$ cat src/rtl/jtkunio_pkg.sv
// jtkunio_pkg: shared MCU port bit positions for the Kunio protection interface
package jtkunio_pkg;
   localparam int PB_RD_N      = 1;
   localparam int PB_WR_N      = 2;
   localparam int PC_M2S_FULL  = 0;
   localparam int PC_S2M_NFULL = 1;
   localparam int PC_OVR       = 7;
endpackage

$ cat src/rtl/jtkunio_mbox_latch.sv
// jtkunio_mbox_latch: one-direction mailbox byte with full flag and overrun pulse
module jtkunio_mbox_latch (
   input  logic       clk,
   input  logic       rst,
   input  logic       wr,
   input  logic       rd,
   input  logic [7:0] din,
   output logic [7:0] dout,
   output logic       full,
   output logic       ovr_p
);
   always_ff @(posedge clk, posedge rst)
      if (rst) begin
         dout <= '0;
         full <= 1'b0;
      end else begin
         if (wr) dout <= din;
         if (wr | rd) full <= wr;
      end
   // a read in the same cycle consumed the old byte, so it is not an overrun
   assign ovr_p = wr & full & ~rd;
endmodule

$ cat src/rtl/jtkunio_mcu_mbox.sv
// jtkunio_mcu_mbox: main 6502 <-> 68705 mailbox with status bits and MCU interrupt
module jtkunio_mcu_mbox
   import jtkunio_pkg::*;
#(
   parameter bit MAIN_ST_INV = 1'b0
) (
   input  logic       clk,
   input  logic       rst,
   input  logic       main_cs,
   input  logic       main_rnw,
   input  logic [7:0] main_din,
   output logic [7:0] main_dout,
   output logic [1:0] mcu_st,
   input  logic [7:0] mcu_pa_out,
   output logic [7:0] mcu_pa_in,
   input  logic [7:0] mcu_pb_out,
   output logic [7:0] mcu_pc_in,
   output logic       mcu_irqn
);
   logic main_cs_l, rd_n_l, wr_n_l;
   logic rd_n, wr_n, cs_rise, main_wr, main_rd, mcu_rd, mcu_wr;
   logic m2s_full, s2m_full, m2s_ovr, s2m_ovr, ovr;
   logic unused_pb;

   assign rd_n      = mcu_pb_out[PB_RD_N];
   assign wr_n      = mcu_pb_out[PB_WR_N];
   assign unused_pb = ^{mcu_pb_out[7:3], mcu_pb_out[0]};

   // edge registers reset to the idle level so a held strobe counts after reset
   always_ff @(posedge clk, posedge rst)
      if (rst) begin
         main_cs_l <= 1'b0;
         rd_n_l    <= 1'b1;
         wr_n_l    <= 1'b1;
         ovr       <= 1'b0;
      end else begin
         main_cs_l <= main_cs;
         rd_n_l    <= rd_n;
         wr_n_l    <= wr_n;
         ovr       <= ovr | m2s_ovr | s2m_ovr;
      end

   assign cs_rise = main_cs & ~main_cs_l;
   assign main_wr = cs_rise & ~main_rnw;
   assign main_rd = cs_rise & main_rnw;
   assign mcu_rd  = rd_n_l & ~rd_n;
   assign mcu_wr  = wr_n_l & ~wr_n;

   jtkunio_mbox_latch u_m2s (
      .clk(clk), .rst(rst), .wr(main_wr), .rd(mcu_rd), .din(main_din),
      .dout(mcu_pa_in), .full(m2s_full), .ovr_p(m2s_ovr)
   );

   jtkunio_mbox_latch u_s2m (
      .clk(clk), .rst(rst), .wr(mcu_wr), .rd(main_rd), .din(mcu_pa_out),
      .dout(main_dout), .full(s2m_full), .ovr_p(s2m_ovr)
   );

   assign mcu_st   = {s2m_full, m2s_full} ^ {2{MAIN_ST_INV}};
   assign mcu_irqn = ~m2s_full;

   always_comb begin
      mcu_pc_in               = '0;
      mcu_pc_in[PC_M2S_FULL]  = m2s_full;
      mcu_pc_in[PC_S2M_NFULL] = ~s2m_full;
      mcu_pc_in[PC_OVR]       = ovr;
   end
endmodule

$ cat config.mk
export PLATFORM = asap7
export DESIGN_NAME = jtkunio_mcu_mbox
export DESIGN_NICKNAME = d
export VERILOG_FILES = /design/src/rtl/jtkunio_pkg.sv /design/src/rtl/jtkunio_mbox_latch.sv /design/src/rtl/jtkunio_mcu_mbox.sv
export SDC_FILE = /design/constraint.sdc
export NUM_CORES = 1
export LEC_CHECK = 0
export BUFFER_PORTS_ARGS = -buffer_cell BUFx4_ASAP7_75t_R
export CAP_MARGIN = 20
export CORE_UTILIZATION = 48
export CORNER = BC
export DETAILED_ROUTE_END_ITERATION = 6
export HOLD_SLACK_MARGIN = 6.0
export PLACE_DENSITY = 0.79
export SYNTH_ARGS = -nofsm -noshare
export SYNTH_HDL_FRONTEND = slang
export SYNTH_HIERARCHICAL = 1
export SYNTH_MINIMUM_KEEP_SIZE = 0
export SYNTH_SLANG_ARGS = --single-unit
export TNS_END_PERCENT = 10
$ cat constraint.sdc
# times in ps, capacitances in fF
create_clock -name clk -period 160 [get_ports clk]
set_input_delay 32 -clock clk [delete_from_list [all_inputs] [get_ports clk]]
set_output_delay 32 -clock clk [all_outputs]
set_load 0.5 [all_outputs]
# Yosys cells after proc, flatten, opt, wreduce, memory -nomap -nowiden
# Index checks and enable logic that the tools add are counted.
# op_classes
n_bitwise,21
# ops
operator,count
$and A1 B1 Y1,9
$not A1 Y1,8
$or A1 B1 Y1,4
# totals
ff_bits,22
in_bits,28
out_inout_bits,27
wordCells,29

# Logic depth before layout (Yosys ltp)
# Gate-level depths: netlist of run 1.
# logic_depth
ltp_word,7
depth_mapped,6

# Cells and area by module
# Netlist of run 1, hierarchy kept.
# modules_own_cells
mod,n_inst,cells_per_inst,area_each_um2
jtkunio_mbox_latch,2,49,6.401
jtkunio_mcu_mbox,1,25,2.960

# Worst setup path before layout of run 1
# No wires, ideal clock.
# synth_timing
path_kind,register -> register
startpoint,reg main_cs_l
endpoint,reg ovr
setup_time_ps,14.5
arrival_ps,117.4
required_ps,145.5
setup_slack_ps,28.0
stages_incl_launch_ff,6
period_less_slack_ps,132.0
path_cell_list,DFFASRHQNx1 -> AND3x1 -> BUFx6f -> BUFx6f -> AND2x2 -> OR3x2
# synth_between
elab_chain_len,7
elab_cells_between_ends,10
cone_classes,bitwise: 10
# synth_lines
item,line_no,rtl
"start, declared",jtkunio_mcu_mbox.sv:20,"logic main_cs_l, rd_n_l, wr_n_l;"
"start signal, assigned",jtkunio_mcu_mbox.sv:37,main_cs_l <= main_cs;
$not A1 Y1,jtkunio_mcu_mbox.sv:43,assign cs_rise = main_cs & ~main_cs_l;
$and A1 B1 Y1,jtkunio_mcu_mbox.sv:43,
$and A1 B1 Y1,jtkunio_mcu_mbox.sv:44,assign main_wr = cs_rise & ~main_rnw;
net main_wr,jtkunio_mcu_mbox.sv:21,"logic rd_n, wr_n, cs_rise, main_wr, main_rd, mcu_rd, mcu_wr;"
$and A1 B1 Y1 (2 in series),jtkunio_mbox_latch.sv:21,assign ovr_p = wr & full & ~rd;
net m2s_ovr,jtkunio_mcu_mbox.sv:22,"logic m2s_full, s2m_full, m2s_ovr, s2m_ovr, ovr;"
$or A1 B1 Y1 (2 in series),jtkunio_mcu_mbox.sv:40,ovr <= ovr | m2s_ovr | s2m_ovr;
"end signal, assigned",jtkunio_mcu_mbox.sv:40,
"end, declared",jtkunio_mcu_mbox.sv:22,
# The timed path passes the listed nets, and every way through them passes these cells.
# A chain may end at the register's enable or synchronous reset.

# Final worst setup path of run 1
# layout_timing
startpoint,reg u_m2s.full
endpoint,out mcu_irqn
# layout_between
elab_chain_len,1
# layout_lines
item,line_no,rtl
"start, declared",jtkunio_mbox_latch.sv:9,"output logic full,"
"start signal, assigned",jtkunio_mbox_latch.sv:18,if (wr | rd) full <= wr;
$not A1 Y1,jtkunio_mcu_mbox.sv:60,assign mcu_irqn = ~m2s_full;
"end, declared",jtkunio_mcu_mbox.sv:18,output logic mcu_irqn
# No other way between the ends.

==> results of run 1 <==
where the power goes:
group	leakage [nW]	internal, mW	switching [mW]	total (mW)
clock	0.283	0.0537	0.0622	0.116
combinational	8.52	0.0988	0.0567	0.155
sequential	2.69	0.212	0.00882	0.220
per-stage QoR:
stage          instance area [sq um]  total power, mW  worst slack (ps)  cells
2_1_floorplan                   16.8            0.310              28.0    146
3_3_place_gp                    21.3            0.377              23.8    218
3_5_place_dp                    21.3            0.379              23.5    218
4_1_cts                         22.0            0.494              2.83    226
5_1_grt                         22.1            0.508              2.40    227
6_report                        22.1            0.492              7.61    227
placed cells by master (no fill, tap or decap):
master       synthesis  routed
OA21x2              16      16
AND2x2               2       2
AND3x1               2       2
DFFASRHQNx1         22      22
OR2x6                2       2
NAND2x1             16      16
BUFx2                9       7
BUFx8                0       1
BUFx4                0      43
TIELOx1              1       5
NOR2x1               4       4
OR3x2                1       1
TIEHIx1              3      22
BUFx3                0       2
INVx3                1       1
INVx1               40      40
BUFx6f               4       1
timing repair:
action                                  in CTS  in global routing
setup buffers                                0                  1
endpoints found under the setup margin       0                  1
hold buffers                                 4                  0
endpoints found under the hold margin        7                  0
state kept, by name (all words and copies together), names as in the netlist:
name	cells
u_s2m/full	1
u_s2m/dout	8
main_cs_l	1
ovr	1
u_m2s/dout	8
wr_n_l	1
rd_n_l	1
u_m2s/full	1
routing by layer:
layer / global-route usage (%) / vias to the layer above / wire length (um)
M7: 0 / - / 0
M6: 0 / 0 / 0
M5: 3.86 / 0 / 27
M4: 3.29 / 27 / 33
M3: 10.9 / 75 / 114
M2: 11.8 / 531 / 92
M1: - / 430 / -
worst max-delay path by stage:
stage / end / startpoint
after global routing: mcu_irqn / u_m2s/full$_DFFE_PP0P_
after CTS: mcu_irqn / u_m2s/full$_DFFE_PP0P_
after detailed placement: u_m2s/dout[6]$_DFFE_PP0P_ / main_rnw
final: mcu_irqn / u_m2s/full$_DFFE_PP0P_
after floorplan: ovr$_DFF_PP0_ / main_cs_l$_DFF_PP0_
after global placement: u_m2s/dout[6]$_DFFE_PP0P_ / main_rnw
final cells by class:
type	count	area (sq um)	share of cell area [%]
clock buffers	4	0.394	1.78
flip-flops and latches	22	8.34	37.8
repair buffers	50	5.00	22.6
well taps	40	1.17	5.28
tie cells	27	1.18	5.35
multi-input cells	43	4.18	18.9
inverters	41	1.82	8.25
cells by family (layout without fill, tap and decap cells):
logic type,count (synthesis),in the layout,share of synthesized area (%)
AND/OR/NAND/NOR,27,27,16.2
flip-flops,22,22,52.9
buffers and inverters,54,95,19.4
other,4,27,1.11
AO/OA/AOI/OAI,16,16,10.4
==> flow_summary.toml, run 1 <==
[timing]
fin_crit_ps = 152
fin_crit_sh_pct = 95.2
fmax_mhz = 6560
fin_setup_tns_ps = 0
clock-skew-final_ps = 3.22
grt_setup_unrepaired = "false"
timing.hold.ws_ps = 10.6
slew_violations = 0
hold_violations = 0
slew_headroom_pct = 83.0
worst-slew-pin-transition_ps = 54.4
setup_violations = 0

[placement]
gp_congestion = 0.491
numPortBuffers = 43
dp_hpwl_um = 223

[route]
drt_iter0_markers = 21
final_antenna_net_count = 0
vias = 1063
drt_pre_antenna_iters = 2
drt-total-wl_um = 267
route.detailed.drc = 0
wire_per_inst_um = 1.18
via_per_inst = 4.68

[flow_run]
maxCapViolations = 0

[clocking]
cts-root-buf = "BUFx2"
cts_buffers = 3
cts_sinks = 22
clk_latency_ps = 35
cts.htree.levels = 1
clk_pin_slew_worst_paths_ps = 28
cts_max_path_buffers = 2
cts_tree = "built"
cts_resized = 0

[worst_setup_path]
worstRegToRegCells = 4
reg2reg_slack_ps = 28
critPathMaxStageDelay_ps = 47
end_kind = "output pin"
cp_common_cell = "INVx1"
cp_num_cells = 3
reg2reg_from = "wr_n_l$_DFF_PP1_"
crit_arrival_ps = 120
critPathRequiredTime_ps = 128
path_cells = "INVx1, INVx1, BUFx4"
cp_slowest_cell = "DFFASRHQNx1"
critical_path_class = "reg2out"
worstPathMaxFanout = 3
cp_top_family = "flip-flops"
r2r-end = "u_s2m/dout[1]$_DFFE_PP0P_"
critPathBufInv = 3
crit_path_start_kind = "flip-flop"

[pwr]
max-vdd-ir-drop_mv = 12.0
p_leak_nw = 11.5
power.density_nw_per_um2 = 22300

[die]
io_pins = 55
die-area_sq_um = 59.8
die_w_um = 7.73
initial_core_util_pct = 51.5
num_rows = 20
die_height_um = 7.73
core_sq_um = 30.6

[logic_synthesis]
syn_inst = 123
synth_largest_area_cell = "DFFASRHQNx1"
synth.top_cells.by_count = "INVx1, DFFASRHQNx1, NAND2x1, OA21x2, BUFx2"
synth-seq-area-share_pct = 52.9
syn_avg_cell_area_sq_um = 0.128
synth_warnings = 34
synthArstFlopShare_pct = 100
synth.distinct_cells = 14
synth_seq_cells = 22
yosysMostFrequentCell = "INVx1"
syn_area_sq_um = 15.8
synth_top_area_share_pct = 52.9
synthFlopType = "DFFASRHQNx1"
yosys-top-cells-area = "DFFASRHQNx1, INVx1, OA21x2"

[min_path]
min_to = "wr_n_l$_DFF_PP1_"
min_path_type = "in2reg"
hold_path_depth = 2
min-delay-start = "mcu_pb_out[2]"

[global_routing]
first_global_vias = 1087
grt_use_total_pct = 5.97
gr-total-overflow = 0
grt_pass1_wl_um = 449
grt_max_degree = 17

[final_layout]
drive_above_1_share_pct = 40.6
fin_util_pct = 72.1
insertedDiodeCount = 0
nets = 216
area_delta_synth_final_pct = 40.1
fillCellCount = 169

[status]
outcome = "finished, final reports clean"
Power figures use the tool's default switching activity.
==> run 2, diff against run 1 <==
- REMOVE_ABC_BUFFERS: default -> 1
==> run 2 against run 1 <==
  * Register-to-register slack worse by 2 ps
  * Power shrank 6.5%
  * Hold slack better by 0.93 ps
==> flow_summary.toml, run 2 (same netlist as run 1, synthesis figures left out) <==
[pwr]
p_leak_nw = 11.3
fin_total_pwr_uw = 460
max-vdd-ir-drop_mv = 11.6
power.density_nw_per_um2 = 21000

[worst_setup_path]
end_kind = "output pin"
critPathMaxStageDelay_ps = 49
worstPathMaxFanout = 3
critPathRequiredTime_ps = 128
path_cells = "INVx1, INVx1, BUFx4"
crit_path_start_kind = "flip-flop"
crit_arrival_ps = 121
reg2reg_slack_ps = 27
r2r-end = "u_m2s/dout[0]$_DFFE_PP0P_"
cp_common_cell = "INVx1"
critical_path_class = "reg2out"
cp_slowest_cell = "DFFASRHQNx1"
reg2reg_from = "main_cs_l$_DFF_PP0_"
worstRegToRegCells = 4
critPathBufInv = 3
cp_top_family = "flip-flops"

[die]
io_pins = 55
core_sq_um = 30.6
die-area_sq_um = 59.8
num_rows = 20
initial_core_util_pct = 51.5
die_w_um = 7.73
die_height_um = 7.73

[min_path]
min-delay-start = "mcu_pb_out[2]"
min_path_type = "in2reg"
min_to = "wr_n_l$_DFF_PP1_"
hold_path_depth = 2

[status]
outcome = "finished, final reports clean"

[route]
drt_iter0_markers = 19
drt-total-wl_um = 283
final_antenna_net_count = 0
dr_wl_m4_um = 28
wl_m3_um = 128
vias = 1064
route.detailed.drc = 0
drt_pre_antenna_iters = 2
wl_m2_um = 102
wire_per_inst_um = 1.26
top_layer_used = "M5"
via_per_inst = 4.73

[final_layout]
fillCellCount = 171
top_regs = "u_m2s/dout: 8 flops, u_s2m/dout: 8 flops"
ff_latch_area_sq_um = 8.34
fin_area_sq_um = 21.9
multi_input_area_sq_um = 4.18
area_delta_synth_final_pct = 38.9
mostFrequentLayoutCells = "BUFx4, INVx1, DFFASRHQNx1, TIEHIx1"
nets = 215
fin_util_pct = 71.5
insertedDiodeCount = 0
drive_above_1_share_pct = 40.0
final_common_cell = "BUFx4"

[placement]
dp_hpwl_um = 234
gp_congestion = 0.507
dpl_cell_area_sq_um = 21.4
numPortBuffers = 43
pre_cts_slack_ps = 22.1

[clocking]
cts_max_path_buffers = 2
clk_latency_ps = 34
clk_pin_slew_worst_paths_ps = 25
cts_buffers = 3
cts_sinks = 22
cts-root-buf = "BUFx2"
cts_tree = "built"
cts_resized = 0
cts.htree.levels = 1
post-cts-setup-buffers = 0

[global_routing]
grt_max_degree = 19
grt_pass1_wl_um = 479
grt_use_total_pct = 6.29
gr-total-overflow = 0
first_global_vias = 1145

[timing]
worst-slew-pin-transition_ps = 56.0
slew_violations = 0
fin_crit_sh_pct = 95.8
setup_violations = 0
slew_headroom_pct = 82.5
fmax_mhz = 6530
fin_setup_tns_ps = 0
clock-skew-final_ps = 2.29
fin_crit_ps = 153
grt_setup_unrepaired = "false"
hold_violations = 0
final.setup.worst_slack_ps = 6.78

[flow_run]
maxCapViolations = 0
==> run 2: changes by cell type in the layout (fill, tap and decap cells not counted) <==
cell / previous run / this run
BUFx3: 2 / 0
BUFx8: 1 / 0
BUFx6f: 1 / 2
==> run 2: final cells by class <==
class                      instances  area share [%]
sequential                        22            38.1
timing repair buffer              49            22.7
multi-input combinational         43            19.1
inverter                          41            8.33
tie                               27            5.40
tap                               40            5.33
clock buffer                       3           0.999
==> run 2: stage by stage <==
stage	hold WS [ps]	std cells
floorplan	22.0	133
global placement	38.9	218
detailed placement	39.1	218
CTS	10.8	225
global route	9.65	225
finish	11.6	225
==> run 2: how the worst max path moves through the flow <==
stage | startpoint | to | cells past startpoint
finish | u_m2s/full$_DFFE_PP0P_ | mcu_irqn | 3
global route | u_m2s/full$_DFFE_PP0P_ | mcu_irqn | 3
CTS | u_m2s/full$_DFFE_PP0P_ | mcu_irqn | 3
detailed placement | main_rnw | u_m2s/dout[5]$_DFFE_PP0P_ | 5
global placement | main_rnw | u_m2s/dout[5]$_DFFE_PP0P_ | 5
floorplan | main_cs_l$_DFF_PP0_ | ovr$_DFF_PP0_ | 3
==> run 2: what timing repair did <==
item | 4_1_cts | 5_1_grt
hold endpoints to repair | 7 | 0
setup endpoints to repair | 0 | 0
hold buffers | 4 | 0
==> run 2: per-layer routing <==
metal  vias to the layer above  GRT usage (%)
M1                         427              -
M2                         552           12.2
M3                          62           12.1
M4                          23           2.94
M5                           0           4.01
M6                           0              0
M7                           -              0
==> run 2: report_power, final <==
part           switching [mW]  total [mW]  leakage (nW)  internal, mW
combinational          0.0573       0.155          8.51        0.0979
sequential            0.00946       0.221          2.69         0.212
clock                  0.0580      0.0837         0.130        0.0258
==> run 2: worst reg2reg max path, delay by kind of cell, from the launching register on <==
family / cells / stage delay (ps)
flops: 1 / 46
simple gates: 2 / 37
buf+inv: 1 / 21
compound gates: 1 / 17
==> run 3, diff against run 2 <==
- ABC_CLOCK_PERIOD_IN_PS: default -> 160
- CORE_UTILIZATION: 48 -> 30
- PLACE_DENSITY: 0.79 -> 0.54
==> run 3 against run 2 <==
  * Via count increased by 0.47%
  * Power is 0.18% lower
  * Sequential share of layout area decreased by 0.55 points
  * Core utilization down 27 points
  * Maximum frequency decreased by 0.35%
  * Count of clock-buffer cells in the layout stayed put
  * Clock skew grew 0.77 ps
  * Global-route usage fell by 2.1 points
  * Highest routed layer unchanged
  * Routed wire length is 1.8% lower
  * Critical path type unchanged
  * Sequential power hardly changed
  * Non-clock buffer count grew 1
==> flow_summary.toml, run 3 (same netlist as run 1, synthesis figures left out) <==
[status]
outcome = "finished, final reports clean"

[global_routing]
grt.m4_usage_pct = 2.55
grt_pass1_wl_um = 457
first_global_vias = 1079
grt_max_degree = 19
grt_use_total_pct = 4.16
busiest_layer = "M2"
gr-total-overflow = 0
use_m2_pct = 8.54
m3_usage_pct = 7.50

[final_layout]
top_regs = "u_m2s/dout: 8 flops, u_s2m/dout: 8 flops"
fillCellCount = 282
final_common_cell = "BUFx4"
area_delta_synth_final_pct = 40.9
fin_area_sq_um = 22.2
insertedDiodeCount = 0
instances_no_fill = 238
mostFrequentLayoutCells = "BUFx4, INVx1, DFFASRHQNx1, TIEHIx1"
nets = 216
drive_above_1_share_pct = 40.3

[worst_setup_path]
critPathRequiredTime_ps = 128
end_kind = "output pin"
crit_arrival_ps = 122
crit_path_start_kind = "flip-flop"
path_cells = "INVx1, INVx1, BUFx4"
critPathMaxStageDelay_ps = 49
cp_slowest_cell = "DFFASRHQNx1"
worstPathMaxFanout = 3
cp_common_cell = "INVx1"
critical_path_class = "reg2out"

[pwr]
power.switching_uw = 124
internal_power_uw = 335
p_sw_share_pct = 27.1
pwr-share-comb_pct = 33.6
clockPowerShare_pct = 18.3
pwr-share-seq_pct = 48.1
power.density_nw_per_um2 = 20700
max-vdd-ir-drop_mv = 3.77
fin_total_pwr_uw = 459
p_leak_nw = 11.3

[placement]
numPortBuffers = 43
gp_congestion = 0.505
placed_cells = 231
dp_hpwl_um = 237
dpl_cell_area_sq_um = 21.7

[clocking]
clk_latency_ps = 34
cts.htree.levels = 1
cts-root-buf = "BUFx2"
cts_tree = "built"
post-cts-setup-buffers = 0
cts_sinks = 22
clk_pin_slew_worst_paths_ps = 26
cts_resized = 0
cts_buffers = 3
cts_max_path_buffers = 2
ctsHoldBuffers = 4

[timing]
fin_setup_tns_ps = 0
fin_crit_ps = 154
setup_violations = 0
hold_violations = 0
worst-slew-pin-transition_ps = 55.7
grt_setup_unrepaired = "false"
fmax_mhz = 6500
fin_crit_sh_pct = 96.1
clock-skew-final_ps = 3.06
slew_violations = 0
slew_headroom_pct = 82.6

[route]
drt-total-wl_um = 278
vias = 1069
wire_per_inst_um = 1.17
drt_pre_antenna_iters = 2
via_per_inst = 4.49
final_antenna_net_count = 0
drt_iter0_markers = 5
route.detailed.drc = 0

[die]
die_w_um = 9.25
die_height_um = 9.25
core_sq_um = 50.4
initial_core_util_pct = 31.3
die-area_sq_um = 85.5
num_rows = 26
io_pins = 55

[flow_run]
maxCapViolations = 0

[min_path]
min_path_type = "in2reg"
[run 3: power groups by stage]
stage,sequential [mW],combinational (mW),clock [mW]
after global placement,0.226,0.152,0
after detailed placement,0.227,0.153,0
final,0.221,0.154,0.0838
after CTS,0.221,0.156,0.0863
after global routing,0.222,0.162,0.0902
after floorplan,0.225,0.0743,0
[run 3: stage by stage]
stage	utilization [%]	setup slack, ps	hold WS, ps
after detailed placement	43.0	20.7	39.0
after global placement	43.0	21.3	39.0
after CTS	44.0	5.44	10.6
final	44.0	6.25	10.9
after global routing	44.0	1.48	9.41
after floorplan	-	14.4	22.0
[run 3: worst paths after layout]
check	cells after the start	from	slack, ps	end
min in group asynchronous	3	rst	14	main_cs_l$_DFF_PP0_
setup / recovery	3	u_m2s/full$_DFFE_PP0P_	6	mcu_irqn
max in group asynchronous	3	rst	122	wr_n_l$_DFF_PP1_
setup reg to reg	4	main_cs_l$_DFF_PP0_	24	u_m2s/dout[2]$_DFFE_PP0P_
hold / removal	2	mcu_pb_out[2]	11	wr_n_l$_DFF_PP1_
hold reg to reg	2	u_m2s/dout[6]$_DFFE_PP0P_	49	u_m2s/dout[6]$_DFFE_PP0P_
[run 3: cell type report]
cell class,count,area (sq um),area share [%]
Sequential cell,22,8.34,37.6
Timing Repair Buffer,50,4.94,22.3
Multi-Input combinational cell,43,4.18,18.8
Inverter,41,1.82,8.21
Tap cell,52,1.52,6.83
Tie cell,27,1.18,5.32
Clock buffer,3,0.219,0.985
[run 3: critical path: cells and delay by family (launching register included)]
| family | cells | cell delay, ps |
|---|---|---|
| buf+inv | 3 | 38 |
| flops | 1 | 49 |
[run 3: layer usage]
metal / part of all wire [%] / vias up / routed length, um
M1: - / 429 / -
M2: 37 / 550 / 104
M3: 44 / 68 / 123
M4: 12 / 22 / 33
M5: 5.8 / 0 / 16
M6: 0 / 0 / 0
M7: 0 / - / 0
